==> src/rtl/trv_frontend.sv <==
// ----------------------------------------------------------------------------
// trv_frontend
//
// Slot manager in front of a ray-traversal engine. Incoming init requests are
// given a free slot from a free-slot FIFO. The {cid,tid} tag is parked in a
// per-slot tag table, and the ray is forwarded to the engine as {ray, slot}.
// Engine completions {result, slot} are joined with the parked tag and
// returned as {result, cid, tid} through a single holding register. The slot
// is then recycled into the free FIFO.
//
// Optional feature macro: SLOT_ERR_CHECK_EN
//   defined   - a completion for a slot that is not busy is consumed and
//               dropped, and it raises the sticky slot_err flag.
//   undefined - slot_err is tied low and every completion is treated as legal.
//
// Field widths come from the RAY/CID/TID/RESULT width macros below. Each
// macro can be overridden before this file is compiled.
// ----------------------------------------------------------------------------
`default_nettype none

`ifndef RAY_WIDTH
`define RAY_WIDTH 16
`endif
`ifndef CID_WIDTH
`define CID_WIDTH 4
`endif
`ifndef TID_WIDTH
`define TID_WIDTH 4
`endif
`ifndef RESULT_WIDTH
`define RESULT_WIDTH 8
`endif
`ifndef INIT_REQ_WIDTH
`define INIT_REQ_WIDTH (`RAY_WIDTH + `CID_WIDTH + `TID_WIDTH)
`endif
`ifndef TRV_RESP_WIDTH
`define TRV_RESP_WIDTH (`RESULT_WIDTH + `CID_WIDTH + `TID_WIDTH)
`endif

module trv_frontend #(
    parameter int NUM_SLOTS  = 8,
    parameter int SLOT_WIDTH = 3
) (
    input  logic                                clk,
    input  logic                                arst_n,

    input  logic                                init_req_stream_empty_n,
    output logic                                init_req_stream_read,
    input  logic [`INIT_REQ_WIDTH-1:0]          init_req_stream_dout,

    input  logic                                job_stream_full_n,
    output logic                                job_stream_write,
    output logic [`RAY_WIDTH+SLOT_WIDTH-1:0]    job_stream_din,

    input  logic                                done_stream_empty_n,
    output logic                                done_stream_read,
    input  logic [`RESULT_WIDTH+SLOT_WIDTH-1:0] done_stream_dout,

    input  logic                                trv_resp_stream_full_n,
    output logic                                trv_resp_stream_write,
    output logic [`TRV_RESP_WIDTH-1:0]          trv_resp_stream_din,

    output logic [SLOT_WIDTH:0]                 in_flight,
    output logic                                slot_err
);

    localparam int                    TAG_WIDTH = `CID_WIDTH + `TID_WIDTH;
    localparam logic [SLOT_WIDTH:0]   FREE_FULL = (SLOT_WIDTH+1)'(NUM_SLOTS);
    localparam logic [SLOT_WIDTH-1:0] LAST_IDX  = SLOT_WIDTH'(NUM_SLOTS - 1);

    typedef enum logic {
        ST_INIT = 1'b0,
        ST_RUN  = 1'b1
    } state_e;

    // ------------------------------------------------------------------------
    // State
    // ------------------------------------------------------------------------
    state_e                    state_q, state_d;
    logic [SLOT_WIDTH-1:0]     init_cnt_q, init_cnt_d;

    logic [SLOT_WIDTH-1:0]     free_mem [NUM_SLOTS];
    logic [SLOT_WIDTH-1:0]     rd_ptr_q, rd_ptr_d;
    logic [SLOT_WIDTH-1:0]     wr_ptr_q, wr_ptr_d;
    logic [SLOT_WIDTH:0]       free_cnt_q, free_cnt_d;

    logic [TAG_WIDTH-1:0]      tag_mem [NUM_SLOTS];
    logic [NUM_SLOTS-1:0]      busy_q, busy_d;
    logic [SLOT_WIDTH:0]       in_flight_q, in_flight_d;

    logic                      out_valid_q, out_valid_d;
    logic [`TRV_RESP_WIDTH-1:0] out_data_q, out_data_d;

    // ------------------------------------------------------------------------
    // Field decode
    // ------------------------------------------------------------------------
    logic [`RAY_WIDTH-1:0]     req_ray;
    logic [TAG_WIDTH-1:0]      req_tag;
    logic [SLOT_WIDTH-1:0]     done_slot;
    logic [`RESULT_WIDTH-1:0]  done_result;
    logic [SLOT_WIDTH-1:0]     free_head;

    assign req_ray     = init_req_stream_dout[`INIT_REQ_WIDTH-1 -: `RAY_WIDTH];
    assign req_tag     = init_req_stream_dout[TAG_WIDTH-1:0];
    assign done_slot   = done_stream_dout[SLOT_WIDTH-1:0];
    assign done_result = done_stream_dout[`RESULT_WIDTH+SLOT_WIDTH-1 -: `RESULT_WIDTH];
    assign free_head   = free_mem[rd_ptr_q];

    // ------------------------------------------------------------------------
    // Handshakes (combinational by design; all gated to zero outside RUN)
    // ------------------------------------------------------------------------
    logic run;
    logic accept;        // init request taken and job issued this cycle
    logic resp_fire;     // holding register drained this cycle
    logic done_fire;     // completion consumed this cycle (legal or not)
    logic done_legal;    // completion refers to a slot we consider valid
    logic done_take;     // completion loads the holding register
    logic done_release;  // completion actually retires a busy slot
    logic init_push;
    logic free_push;
    logic [SLOT_WIDTH-1:0] push_slot;

    assign run       = (state_q == ST_RUN);
    assign accept    = run && (free_cnt_q != '0) && init_req_stream_empty_n && job_stream_full_n;
    assign resp_fire = out_valid_q && trv_resp_stream_full_n;
    // Drain-and-refill in one cycle keeps the response path bubble-free.
    assign done_fire = run && done_stream_empty_n && (!out_valid_q || resp_fire);

`ifdef SLOT_ERR_CHECK_EN
    assign done_legal = busy_q[done_slot];
`else
    assign done_legal = 1'b1;
`endif

    assign done_take    = done_fire && done_legal;
    assign done_release = done_take && busy_q[done_slot];

    // A stray completion must never overfill the free FIFO and corrupt its
    // contents, so a push is dropped once every slot is already free.
    assign init_push = (state_q == ST_INIT);
    assign free_push = init_push || (done_take && (free_cnt_q != FREE_FULL));
    assign push_slot = init_push ? init_cnt_q : done_slot;

    assign init_req_stream_read  = accept;
    assign job_stream_write      = accept;
    assign job_stream_din        = {req_ray, free_head};
    assign done_stream_read      = done_fire;
    assign trv_resp_stream_write = resp_fire;
    assign trv_resp_stream_din   = out_data_q;
    assign in_flight             = in_flight_q;

    // ------------------------------------------------------------------------
    // Next-state logic for the init sequencer, free FIFO, slot tracking and
    // the response holding register.
    // ------------------------------------------------------------------------
    always_comb begin
        // NOTE: every variable gets a default first so no path leaves a
        // value unassigned, which would otherwise infer a latch.
        state_d     = state_q;
        init_cnt_d  = init_cnt_q;
        rd_ptr_d    = rd_ptr_q;
        wr_ptr_d    = wr_ptr_q;
        free_cnt_d  = free_cnt_q;
        busy_d      = busy_q;
        in_flight_d = in_flight_q;
        out_valid_d = out_valid_q;
        out_data_d  = out_data_q;

        // INIT walks the slot indices into the free FIFO, one per cycle.
        if (state_q == ST_INIT) begin
            init_cnt_d = init_cnt_q + 1'b1;
            if (init_cnt_q == LAST_IDX) begin
                state_d = ST_RUN;
            end
        end

        // Free FIFO pointers and occupancy.
        if (free_push) begin
            wr_ptr_d = wr_ptr_q + 1'b1;
        end
        if (accept) begin
            rd_ptr_d = rd_ptr_q + 1'b1;
        end
        case ({free_push, accept})
            2'b10:   free_cnt_d = free_cnt_q + 1'b1;
            2'b01:   free_cnt_d = free_cnt_q - 1'b1;
            default: free_cnt_d = free_cnt_q;
        endcase

        // An accepted slot comes from the free FIFO, so it is never the busy
        // slot being retired in the same cycle. The two updates cannot collide.
        if (accept) begin
            busy_d[free_head] = 1'b1;
        end
        if (done_release) begin
            busy_d[done_slot] = 1'b0;
        end
        case ({accept, done_release})
            2'b10:   in_flight_d = in_flight_q + 1'b1;
            2'b01:   in_flight_d = in_flight_q - 1'b1;
            default: in_flight_d = in_flight_q;
        endcase

        // Holding register: a new completion wins over a plain drain.
        if (done_take) begin
            out_valid_d = 1'b1;
            out_data_d  = {done_result, tag_mem[done_slot]};
        end else if (resp_fire) begin
            out_valid_d = 1'b0;
        end
    end

    // Control registers with synchronous active-low reset.
    always_ff @(posedge clk) begin
        // NOTE: sequential state uses non-blocking assignments only, so every
        // register samples the pre-edge value of every other register.
        if (!arst_n) begin
            state_q     <= ST_INIT;
            init_cnt_q  <= '0;
            rd_ptr_q    <= '0;
            wr_ptr_q    <= '0;
            free_cnt_q  <= '0;
            busy_q      <= '0;
            in_flight_q <= '0;
            out_valid_q <= 1'b0;
            out_data_q  <= '0;
        end else begin
            state_q     <= state_d;
            init_cnt_q  <= init_cnt_d;
            rd_ptr_q    <= rd_ptr_d;
            wr_ptr_q    <= wr_ptr_d;
            free_cnt_q  <= free_cnt_d;
            busy_q      <= busy_d;
            in_flight_q <= in_flight_d;
            out_valid_q <= out_valid_d;
            out_data_q  <= out_data_d;
        end
    end

    // Free-slot storage and tag table writes.
    always_ff @(posedge clk) begin
        // NOTE: the storage arrays are deliberately not reset. Pointers,
        // occupancy and busy bits decide which entries are meaningful, and
        // INIT rewrites the whole free FIFO after every reset.
        if (arst_n && free_push) begin
            free_mem[wr_ptr_q] <= push_slot;
        end
        if (arst_n && accept) begin
            tag_mem[free_head] <= req_tag;
        end
    end

`ifdef SLOT_ERR_CHECK_EN
    logic slot_err_q, slot_err_d;

    assign slot_err_d = slot_err_q || (done_fire && !done_legal);
    assign slot_err   = slot_err_q;

    // Sticky illegal-completion flag, cleared only by reset.
    always_ff @(posedge clk) begin
        if (!arst_n) begin
            slot_err_q <= 1'b0;
        end else begin
            slot_err_q <= slot_err_d;
        end
    end
`else
    assign slot_err = 1'b0;
`endif

endmodule

`default_nettype wire

==> config.mk <==
export PLATFORM = asap7
export DESIGN_NAME = trv_frontend
export DESIGN_NICKNAME = d
export VERILOG_FILES = /design/src/rtl/trv_frontend.sv
export SDC_FILE = /design/constraint.sdc
export NUM_CORES = 1
export LEC_CHECK = 0
export BUFFER_PORTS_ARGS = -buffer_cell BUFx2_ASAP7_75t_R
export CORE_UTILIZATION = 35
export CORNER = BC
export DETAILED_ROUTE_END_ITERATION = 10
export GPL_TIMING_DRIVEN = 0
export PLACE_DENSITY_LB_ADDON = 0.12
export SYNTH_ARGS = -nofsm -noshare
export SYNTH_HDL_FRONTEND = slang
export SYNTH_SLANG_ARGS = --single-unit
export TNS_END_PERCENT = 20
==> constraint.sdc <==
# times in ps, capacitances in fF
create_clock -name clk -period 310 [get_ports clk]
set_input_delay 46.5 -clock clk [delete_from_list [all_inputs] [get_ports clk]]
set_output_delay 46.5 -clock clk [all_outputs]
set_load 1 [all_outputs]
==> out/results.txt, run 1 <==
Entering global routing, the biggest net connects 17 pins. For this design the ratio of total power to cell area is 16600 nW/um^2. The net count of the finished layout came out at 872. M3 routed wirelength: 1110 microns.

The run gives 17 ps as the setup slack of the worst register-to-register path. In this design, the critical path's most frequently occurring cell is BUFx2_ASAP7_75t_R. The run gives 790 as the net count after synthesis. The worst register-to-register path ends at free_cnt_q[3].

Cell at the root of the clock tree: BUFx4_ASAP7_75t_R. The tools report the max capacitance violation total as 0. The number of iterations in the first detailed-routing pass was 3. Leaving out fill and tap cells, the most frequent cells in the layout are DFFHQNx1_ASAP7_75t_R (133), BUFx2_ASAP7_75t_R (116), AND3x1_ASAP7_75t_R (77).

Among all flip-flop cells after synthesis, the most frequent one is DFFHQNx1_ASAP7_75t_R. The type of the worst setup path was register to output pin. For the area after detailed placement, the log shows 105 sq um. Among all stages on the critical path, the largest delay is contributed by DFFHQNx2_ASAP7_75t_R. For hold timing, the worst endpoint is out_valid_q. The actual slew at the worst max-slew pin works out to 72.3 ps. The synthesized design contains 134 register bits. The tools report the utilization after layout as 0.408. After detailed routing, the number of remaining DRC violations is 0. For the required time of the critical path, the log shows 264 ps. The relative slew slack is 0.774, and the maximum clock path buffer count is 2.

The data arrival time at the worst-slack endpoint was 250 ps; the die outline height was 18.7 microns. For the total of hold buffers inserted after clock tree synthesis, the log shows 0. TritonCTS built the clock tree.

Input and output buffers added on the ports amount to 64. The last weighted congestion value of the routability-driven placer is 0.574. The netlist uses 41 different library cells. The depth of the worst register-to-register path was 13; the maximum achievable frequency was 3370 MHz. The average routed wire per standard cell was 2.44 microns; the number of failing hold endpoints at the final stage was 0. The tools report the number of global-route vias before repair as 6753. The min-delay analysis places its worst path in the category input pin to register. Summed over all layers, the routed wires come to 2350 microns. The H-tree was split into 4 levels.

The run gives 0 as the total grt overflow. Broken down by cell family, the worst path's largest delay share belongs to buffers and inverters. The antenna diode count was 0; the total via count after detailed routing was 7058. The static leakage was 76.8 nW; the total die area was 348 sq um.

The sequential cell area fraction in the yosys report was 0.402; the total global-route track usage was 0.0832. Relative to the synthesized area, the layout overhead comes to 15.0%. The count of buffer and inverter cells on the critical path works out to 4. In this run the cell area of the synthesized design comes to 97.2 sq um. Setup repair after global routing left no endpoint under its margin.

The tools report the core area as 274 sq um. The die extent in x is 18.7 microns, and the detailed placement HPWL is 1780 microns. The run gives 185 as the iteration-0 DRC count of the detailed router. The initial core utilization is 0.355, and the number of stages on the worst hold path is 3. The number of cells on the critical path is 6, and the first-pass GRT wire length is 3620 microns. The most common cell after layout, fill and taps aside is DFFHQNx1_ASAP7_75t_R. The run gives 1 as the number of warnings reported in the yosys synthesis log. The tools report the number of buffers created by CTS as 17. A synthesized cell averages 0.130 sq um. The clock transition at the register clock pins on the worst setup and hold paths after CTS works out to 12 ps. Setup violations remaining at the end of the flow were counted as 0. The proportion of synthesized flip-flops having asynchronous set or reset is 0. The tools report the later-pin clock latency in the skew report as 62 ps. For the length of routed M4 wiring, the log shows 186 microns.

The run finished with clean final reports. For the max-slew violation count, the log shows 0. The share of layout cells above drive strength 1 is 0.354. For the number of I/O pins, the log shows 85. The signal on the critical path passes through AND4x1 > OR3x1 > INVx2 > BUFx3 > BUFx2 > BUFx2. The tools report the critical path endpoint category as an output pin.

The worst hold path begins at done_stream_empty_n. Synthesis handed over a netlist of 746 instances. The logs give 4930 uV for the worst ir drop on vdd and 0 for the post-route antenna net violation count.

Source of the worst register-to-register timing path: run. Summing all non-filler instances in the final layout gives an area of 112 sq um. On the final layout, the worst clock skew is 3.88 ps. Along the worst path, the maximum fanout reaches 11.

Shortest period the worst path allows: 297 ps. The period utilization is 0.958, and the post-CTS repair timing setup buffer count is 0. The critical path launch point type is a register. After floorplanning, the core was divided into 61 placement rows. Using the TritonRoute via totals, the vias-per-cell ratio works out to 7.33. In this design, the stage delay of the slowest critical-path cell is 52 ps.

The tools report the routed length on M2 as 999 microns. The clock sink count is 134.
==> how the worst max path moves through the flow <==
stage / from / to / slack [ps]
2_1_floorplan: done_stream_dout[2] / in_flight[1] / 26
4_1_cts: run / done_stream_read / 2
5_1_grt: register / job_stream_din[1] / 3
3_3_place_gp: done_stream_dout[2] / in_flight[1] / -9
3_5_place_dp: done_stream_dout[2] / in_flight[1] / -17
6_report: free_cnt_q[2] / job_stream_write / 13
==> metal layers <==
layer  part of all wire  vias up  GRT usage
M5                0.023        0     0.0190
M6                    0        0          0
M4                0.079       58     0.0250
M2                 0.42     3909      0.199
M3                 0.47      337      0.163
M7                    0        -          0
M1                    -     2754          -
==> worst register-to-register path, stage delays in order, from the launching register on <==
cell,delay [ps]
DFFHQNx1_ASAP7_75t_R,35
BUFx3_ASAP7_75t_R,21
OR3x1_ASAP7_75t_R,24
BUFx2_ASAP7_75t_R,24
INVx3_ASAP7_75t_R,19
AO21x1_ASAP7_75t_R,17
BUFx2_ASAP7_75t_R,20
INVx2_ASAP7_75t_R,9
FAx1_ASAP7_75t_R,23
FAx1_ASAP7_75t_R,28
NAND2x1_ASAP7_75t_R,19
OAI22x1_ASAP7_75t_R,10
XNOR2x2_ASAP7_75t_R,23
AND2x2_ASAP7_75t_R,14
==> Yosys cell counts, types with 5 or more instances <==
library cell / number / area (sq um)
DFFHQNx1_ASAP7_75t_R: 134 / 39.1
AND3x1_ASAP7_75t_R: 77 / 6.74
AOI21x1_ASAP7_75t_R: 71 / 8.28
INVx1_ASAP7_75t_R: 69 / 3.02
BUFx2_ASAP7_75t_R: 54 / 3.94
OR3x1_ASAP7_75t_R: 46 / 4.02
OA211x2_ASAP7_75t_R: 41 / 4.78
AND2x2_ASAP7_75t_R: 38 / 3.32
NAND2x1_ASAP7_75t_R: 38 / 3.32
AO21x1_ASAP7_75t_R: 33 / 2.89
OAI21x1_ASAP7_75t_R: 25 / 2.92
OA21x2_ASAP7_75t_R: 20 / 2.04
AND4x1_ASAP7_75t_R: 15 / 1.53
OR2x2_ASAP7_75t_R: 13 / 1.14
OAI22x1_ASAP7_75t_R: 9 / 1.31
OA222x2_ASAP7_75t_R: 5 / 0.875
OA22x2_ASAP7_75t_R: 5 / 0.729
XNOR2x2_ASAP7_75t_R: 5 / 0.802
==> metrics by stage <==
step | setup WS (ps) | instances | hold slack (ps) | setup TNS (ps) | total power, mW
2_1_floorplan | 25.6 | 746 | 33.4 | 0 | 0.998
3_3_place_gp | -9.47 | 932 | 34.2 | -16.7 | 1.05
3_5_place_dp | -16.6 | 932 | 34.6 | -37.2 | 1.05
4_1_cts | 1.57 | 964 | 7.44 | 0 | 1.86
5_1_grt | 2.88 | 963 | 6.52 | 0 | 1.90
6_report | 13.1 | 963 | 9.42 | 0 | 1.85
==> final cells by class <==
type,instances,area [sq um]
sequential,134,39.1
timing repair buffer,64,4.67
inverter,72,3.22
tie,1,0.0437
tap,122,3.56
clock inverter,5,0.467
fill,1353,162
clock buffer,27,5.80
buffer,60,4.81
multi-input combinational,478,50.1
==> power by group <==
part / internal (mW) / switching [mW]
clock: 0.535 / 0.286
sequential: 0.732 / 0.0412
combinational: 0.115 / 0.145
==> cell families (layout without fill, tap and decap cells) <==
| family | after synthesis | count (layout) | share of synthesized area |
|---|---|---|---|
| flip-flops | 134 | 134 | 0.402 |
| other | 1 | 1 | 0.000450 |
| AND/OR/NAND/NOR | 251 | 251 | 0.237 |
| buffers and inverters | 133 | 228 | 0.0828 |
| XOR/XNOR | 6 | 6 | 0.00990 |
| adder cells (fa/ha/maj) | 3 | 3 | 0.00630 |
| AO/OA/AOI/OAI | 218 | 218 | 0.262 |
==> flip-flops by register name, summed over array words and instances, names as in the netlist, named ones only <==
signal / cells
in_flight: 4
wr_ptr_q: 3
rd_ptr_q: 3
free_mem: 24
busy_q: 8
free_cnt_q: 4
trv_resp_stream_din: 16
out_valid_q: 1
tag_mem: 64
run: 1
init_cnt_q: 3
==> repair_timing <==
item,in CTS,in global routing
gates resized for setup,2,4
setup endpoints to repair,2,4
pin swaps,0,0
(Power assumes the default switching activity.)
==> run 2: changes to the inputs <==
Settings changed: CORE_ASPECT_RATIO set to 1.5.
Clock period 310 ps to 266 ps, I/O delays scaled along.
==> out/results.txt, run 2 (synthesis gave the netlist of run 1 again) <==
The run gives 115 sq um (+2.8%) as the post-route cell area. The run gives 2.12 mW (+14%) as the overall power consumption. Tracing the worst setup path back leads to its startpoint at out_valid_q. The number of iterations in the first detailed-routing pass was 4 (+1); the final setup violation count was 3 (+3). The run gives 0 (unchanged) as the max capacitance violation total. The number of flip-flops under the largest register name was 64 (unchanged); the number of buffers created by CTS was 17 (unchanged). The cell at the root of the clock tree was BUFx4_ASAP7_75t_R. The average routed wire per standard cell came out at 2.46 microns (+0.54%).

Based on the critical path, the design can be clocked at up to 3720 MHz. The startpoint identified for the worst hold timing path is done_stream_empty_n. The run gives 186 (+0.54%) as the iteration-0 DRC count of the detailed router.

In this run the critical register-to-register path is launched from out_valid_q. The detailed placement HPWL is 1890 microns (+6.0%). The number of failing hold endpoints at the final stage is 0 (unchanged), and the sum of routed wire length over all layers is 2490 microns (+5.9%).

The tools report the total grt overflow as 0 (unchanged). Core area: 274 sq um (+0.20%). Total of fill cells in the finished design: 1382 (+2.1%). The logs give 3780 microns (+4.4%) for the first-pass GRT wire length and 4860 uV (-1.4%) for the worst ir drop on vdd.

The clock transition at the register clock pins on the worst setup and hold paths after CTS works out to 11 ps (about the same). The run gives 960 (+3.0%) as the placed instance count. The number of stages on the worst hold path was 3 (unchanged). Period utilization: 1.01. The total global-route track usage is 0.0872 (+0.00400). The run gives 63 ps (about the same) as the later-pin clock latency in the skew report.

The tools report the net count of the finished layout as 895 (+2.6%). For the required time of the critical path, the log shows 320 ps (+57 ps). Last weighted congestion value of the routability-driven placer: 0.557 (-3.0%). The type of the worst setup path is register to register.

The tools report the smallest hold slack as 3.61 ps (-5.81 ps). STA classifies the critical path endpoint as a register. For the relative slew slack, the log shows 0.768 (-0.00609). The run gives 1014 (+5.3%) as the final non-filler cell total. The total die area was 350 sq um (+0.39%); the area after detailed placement was 106 sq um (+1.0%). The die extent in x came out at 15.6 microns (-16%). The remaining design rule violation count was 0 (unchanged).

For the post-route antenna net violation count, the log shows 0 (unchanged). The count of buffers from port buffering came out at 64 (unchanged). The critical path launch point type was a register. Antenna diode count: 0 (unchanged). The setup slack of the worst register-to-register path came out at -3 ps (-20 ps). The data arrival time at the worst-slack endpoint is 323 ps (+73 ps). The tools report the maximum level of the CTS H-tree as 4 (unchanged). Classification of the worst-slack hold path: input pin to register. The actual slew at the worst max-slew pin works out to 74.3 ps (+1.95 ps). TritonCTS built the clock tree.

The initial core utilization came out at 0.354 (-0.000698). The depth of the worst register-to-register path was 13 (unchanged); the number of placement rows was 75 (+23%). The library cells used most frequently in the layout, excluding fill and tap cells, are DFFHQNx1_ASAP7_75t_R (132), BUFx2_ASAP7_75t_R (109), AND3x1_ASAP7_75t_R (77). The checks that failed: negative setup slack. The tools report the clock sink count as 134 (unchanged). The worst hold path terminates at out_valid_q. The largest fanout on the critical path is 9 (-2). The endpoint identified for the worst register-to-register timing path is free_cnt_q[3].

The number of global-route vias before repair was 6937 (+2.7%). The total via count after detailed routing was 7345 (+4.1%); the shortest period the worst path allows was 269 ps. The die outline height is 22.4 microns (+20%). The share of layout cells above drive strength 1 was 0.380 (+0.0253); the growth of design area from synthesis to finish was 18.2%. The most common cell after layout, fill and taps aside was DFFHQNx1_ASAP7_75t_R.

The static leakage was 80.8 nW (+5.2%); the areal power density over the cells was 18500 nW/um^2 (+11%). The flow ran to the end, but the final reports show violations. The slack of the critical path came out at -2.83 ps (-16.0 ps). For the worst clock skew on the final layout, the log shows 4.06 ps (+0.174 ps). Setup repair after global routing could not meet its margin everywhere. More flip-flops sit in one register than any other, and that register is tag_mem. The number of I/O pins is 85 (unchanged). The ratio of routed vias to standard cells came out at 7.24 (-1.2%). The pin count of the biggest net entering global routing is 20 (+3), and the maximum clock path buffer count is 2 (unchanged). Max-slew violation count: 0 (unchanged).
==> run 2: layout make-up <==
type,instances,area [sq um],area share
tie,1,0.0437,0.000381
clock inverter,7,0.598,0.00521
buffer,60,5.12,0.0446
sequential,134,39.1,0.341
multi-input combinational,478,50.2,0.438
tap,150,4.37,0.0381
timing repair buffer,87,6.87,0.0598
clock buffer,25,5.18,0.0451
inverter,72,3.28,0.0286
==> run 2: how the worst max path moves through the flow <==
stage / depth (start not counted) / slack [ps] / to
4_1_cts: 7 / -6 / job_stream_din[0]
2_1_floorplan: 13 / -3 / free_cnt_q[3]
3_3_place_gp: 11 / -31 / in_flight[1]
6_report: 13 / -3 / free_cnt_q[3]
3_5_place_dp: 11 / -33 / in_flight[1]
5_1_grt: 8 / -11 / job_stream_din[1]
==> run 2: report_power, final <==
part,switching [mW],total [mW],internal [mW]
sequential,0.0471,0.900,0.853
combinational,0.176,0.325,0.149
clock,0.338,0.894,0.556
total,0.561,2.12,1.56
==> run 2: what timing repair did <==
item / 4_1_cts / 5_1_grt
setup endpoints to repair: 14 / 14
pin swaps: 16 / 13
hold buffers: 1 / 0
resized for setup: 18 / 9
gates cloned: 0 / 1
hold endpoints to repair: 1 / 0
setup buffers: 10 / 11
==> run 2: critical path, stage by stage (launching register included) <==
cell and delay [ps]:
DFFHQNx1_ASAP7_75t_R 41, NOR2x1_ASAP7_75t_R 11, OR3x1_ASAP7_75t_R 23, BUFx6f_ASAP7_75t_R 16, INVx6_ASAP7_75t_R 8, AO21x1_ASAP7_75t_R 14, BUFx3_ASAP7_75t_R 16, INVx2_ASAP7_75t_R 8
FAx1_ASAP7_75t_R 24, FAx1_ASAP7_75t_R 30, NAND2x1_ASAP7_75t_R 19, OAI22x1_ASAP7_75t_R 10, XNOR2x2_ASAP7_75t_R 23, AND2x2_ASAP7_75t_R 14
==> run 2: through the flow <==
stage | setup slack [ps] | utilization | TNS (ps)
finish | -2.83 | 0.418 | -4.68
global route | -10.8 | 0.418 | -46.5
CTS | -6.04 | 0.413 | -13.1
detailed placement | -32.7 | 0.388 | -91.0
global placement | -31.3 | 0.388 | -80.2
floorplan | -2.50 | - | -2.50
==> run 2: per-layer routing <==
layer,global-route usage,routed length (microns)
M3,0.201,1360
M2,0.171,889
M7,0,0
M5,0.0250,75
M4,0.0224,161
M6,0,0
==> run 3: changes to the inputs <==
==> constraint.sdc (replaced) <==
# times in ps, capacitances in fF
create_clock -name clk -period 266 [get_ports clk]
set_input_delay 53.2 -clock clk [delete_from_list [all_inputs] [get_ports clk]]
set_output_delay 53.2 -clock clk [all_outputs]
set_load 1 [all_outputs]
==> out/results.txt, run 3 (synthesis gave the netlist of run 1 again) <==
Slack of the critical path: -13.7 ps (-10.9 ps). STA classifies the critical path startpoint as a register. The net switching power is 0.555 mW (-1.1%), and the count of buffers from port buffering is 64 (unchanged).

The share of layout cells above drive strength 1 is 0.377 (-0.00229). The logs give 1.56 mW (+0.28%) for the cell-internal power and 1394 (+0.87%) for the total of fill cells in the finished design. Worst ir drop on vdd: 5130 uV (+5.5%). The tools report the post-placement worst setup slack as -44.3 ps (-11.6 ps). The switching share of total power works out to 0.262 (-0.00261). The data arrival time at the worst-slack endpoint was 227 ps (-97 ps). The run gives 16.3 ps (+12.7 ps) as the smallest hold slack.

The logs give 0.425 (about the same) for the fraction of power consumed by sequential logic and 960 (unchanged) for the placed instance count. The clock transition at the register clock pins on the worst setup and hold paths after CTS works out to 11 ps (about the same). The net count of the finished layout was 887 (-0.89%). Walking the worst path, the cells encountered are BUFx6f > BUFx6f > NAND2x1 > OA211x2 > OR3x2 > NAND2x1 > INVx1 > BUFx3.

The clock share of power was 0.421 (about the same); the number of global-route vias before repair was 6902 (-0.50%). STA classifies the critical path endpoint as an output pin. The initial core utilization came out at 0.354 (unchanged). The dominant delay contributor by cell family on the critical path was buffers and inverters. The total grt overflow is 0 (unchanged). The shortest period the worst path allows was 280 ps (+10.9 ps). The checks that failed: negative setup slack. The iteration-0 DRC count of the detailed router was 155 (-17%); the die outline height was 22.4 microns (unchanged). The sum of routed wire length over all layers came out at 2500 microns (+0.28%). The total global-route track usage is 0.0873 (about the same). The register bank with the most flops is tag_mem.

For the maximum level of the CTS H-tree, the log shows 4 (unchanged). Number of placement rows: 75 (unchanged). Setup repair after global routing could not meet its margin everywhere.

For the max-slew violation count, the log shows 0 (unchanged). The average routed wire per standard cell came out at 2.48 microns (+1.1%). The period utilization came out at 1.05 (+0.0410). The classification of the worst-slack hold path is input pin to register. The tools report the pin count of the biggest net entering global routing as 20 (unchanged).

The tools report the post-route cell area as 114 sq um (-0.29%). For the static leakage, the log shows 80.2 nW (-0.78%). The largest fanout on the critical path was 5 (-4); the later-pin clock latency in the skew report was 63 ps (about the same). The maximum clock path buffer count is 2 (unchanged). The tools report the total via count after detailed routing as 7245 (-1.4%). The areal power density over the cells is 18500 nW/um^2 (+0.22%). TritonCTS built the clock tree. The peak per-stage delay on the critical path works out to 40 ps (about the same). The top cell types in the final layout, fill and taps aside, are DFFHQNx1_ASAP7_75t_R (132), BUFx2_ASAP7_75t_R (107), AND3x1_ASAP7_75t_R (77). The run gives 85 (unchanged) as the number of I/O pins.

Max capacitance violation total: 0 (unchanged). Ratio of routed vias to standard cells: 7.20 (-0.58%). The clock sink count came out at 134 (unchanged).

The most common cell after layout, fill and taps aside was DFFHQNx1_ASAP7_75t_R. In this run the clock root is driven by a BUFx4_ASAP7_75t_R. The first-pass GRT wire length is 3780 microns (about the same), and the number of iterations in the first detailed-routing pass is 4 (unchanged). Library cell contributing the largest single delay on the critical path: DFFHQNx1_ASAP7_75t_R.

For the remaining design rule violation count, the log shows 0 (unchanged). For the maximum achievable frequency, the log shows 3570 MHz (-3.9%). The run gives 350 sq um (unchanged) as the total die area. The number of buffers created by CTS was 17 (unchanged).

The flow ran to the end, but the final reports show violations. The run gives 107 sq um (+0.18%) as the area after detailed placement. The count of buffer and inverter cells on the critical path came out at 4 (unchanged). The core area is 274 sq um (unchanged). The tools report the post-route antenna net violation count as 0 (unchanged). The actual slew at the worst max-slew pin is 78.8 ps (+4.52 ps), and the worst clock skew on the final layout is 3.85 ps (-0.205 ps). The number of failing hold endpoints at the final stage was 0 (unchanged); the die extent in x was 15.6 microns (unchanged). The logs give 213 ps (-108 ps) for the required time of the critical path and 0 (-1) for the total of hold buffers inserted after clock tree synthesis. The antenna diode count is 0 (unchanged).

The tools report the last weighted congestion value of the routability-driven placer as 0.551 (-1.1%). The final setup violation count came out at 4 (+1). The growth of design area from synthesis to finish came out at 17.8%.

The detailed placement HPWL was 1880 microns (-0.58%); the relative slew slack was 0.754 (-0.0141). The final non-filler cell total was 1006 (-0.79%). The number of flip-flops under the largest register name is 64 (unchanged), and the combinational group share of total power is 0.154 (about the same).

Type of the worst setup path: register to output pin.
run 3: final timing paths:
kind / slack (ps) / from / cells past startpoint / end
setup / recovery: -14 / register / 8 / job_stream_din[1]
hold / removal: 16 / done_stream_empty_n / 3 / out_valid_q
setup reg to reg: 2 / run / 13 / free_cnt_q[3]
hold reg to reg: 35 / tag_mem[4][6] / 1 / tag_mem[4][6]
run 3: power by group through the flow:
stage	Clock, mW	Sequential, mW	Combinational [mW]
detailed placement	0	0.926	0.306
global placement	0	0.925	0.304
floorplan	0	0.920	0.244
finish	0.892	0.900	0.326
CTS	0.903	0.900	0.321
global route	0.926	0.903	0.340
run 3: worst min-delay path, stage by stage:
cell and delay, ps:
BUFx2_ASAP7_75t_R 11, AO21x1_ASAP7_75t_R 13, AND2x2_ASAP7_75t_R 13
run 3: through the flow:
stage          setup TNS (ps)  power, mW   util
2_1_floorplan           -6.24       1.16      -
4_1_cts                 -62.2       2.12  0.415
3_5_place_dp             -159       1.23  0.388
5_1_grt                 -98.1       2.17  0.417
6_report                -43.7       2.12  0.417
3_3_place_gp             -145       1.23  0.388
run 3: routing by layer:
layer / vias to the layer above / GRT usage / routed length [microns]
M7: - / 0 / 0
M6: 0 / 0 / 0
M5: 3 / 0.0259 / 76
M4: 74 / 0.0212 / 156
M3: 354 / 0.205 / 1410
M2: 4030 / 0.167 / 853
M1: 2784 / - / -
run 3: repair_timing:
action | in CTS | in global routing
pin swaps | 15 | 4
gates cloned | 1 | 0
endpoints found under the setup margin | 20 | 7
setup buffers | 12 | 2
resized for setup | 23 | 8
run 3: final cells by class:
type / count / area (sq um) / area share
Buffer: 60 / 5.45 / 0.0476
Clock buffer: 25 / 5.16 / 0.0451
Clock inverter: 7 / 0.612 / 0.00535
Inverter: 72 / 3.35 / 0.0293
Multi-Input combinational cell: 478 / 50.3 / 0.439
Sequential cell: 134 / 39.1 / 0.342
Tap cell: 150 / 4.37 / 0.0382
Tie cell: 1 / 0.0437 / 0.000382
Timing Repair Buffer: 79 / 6.11 / 0.0534
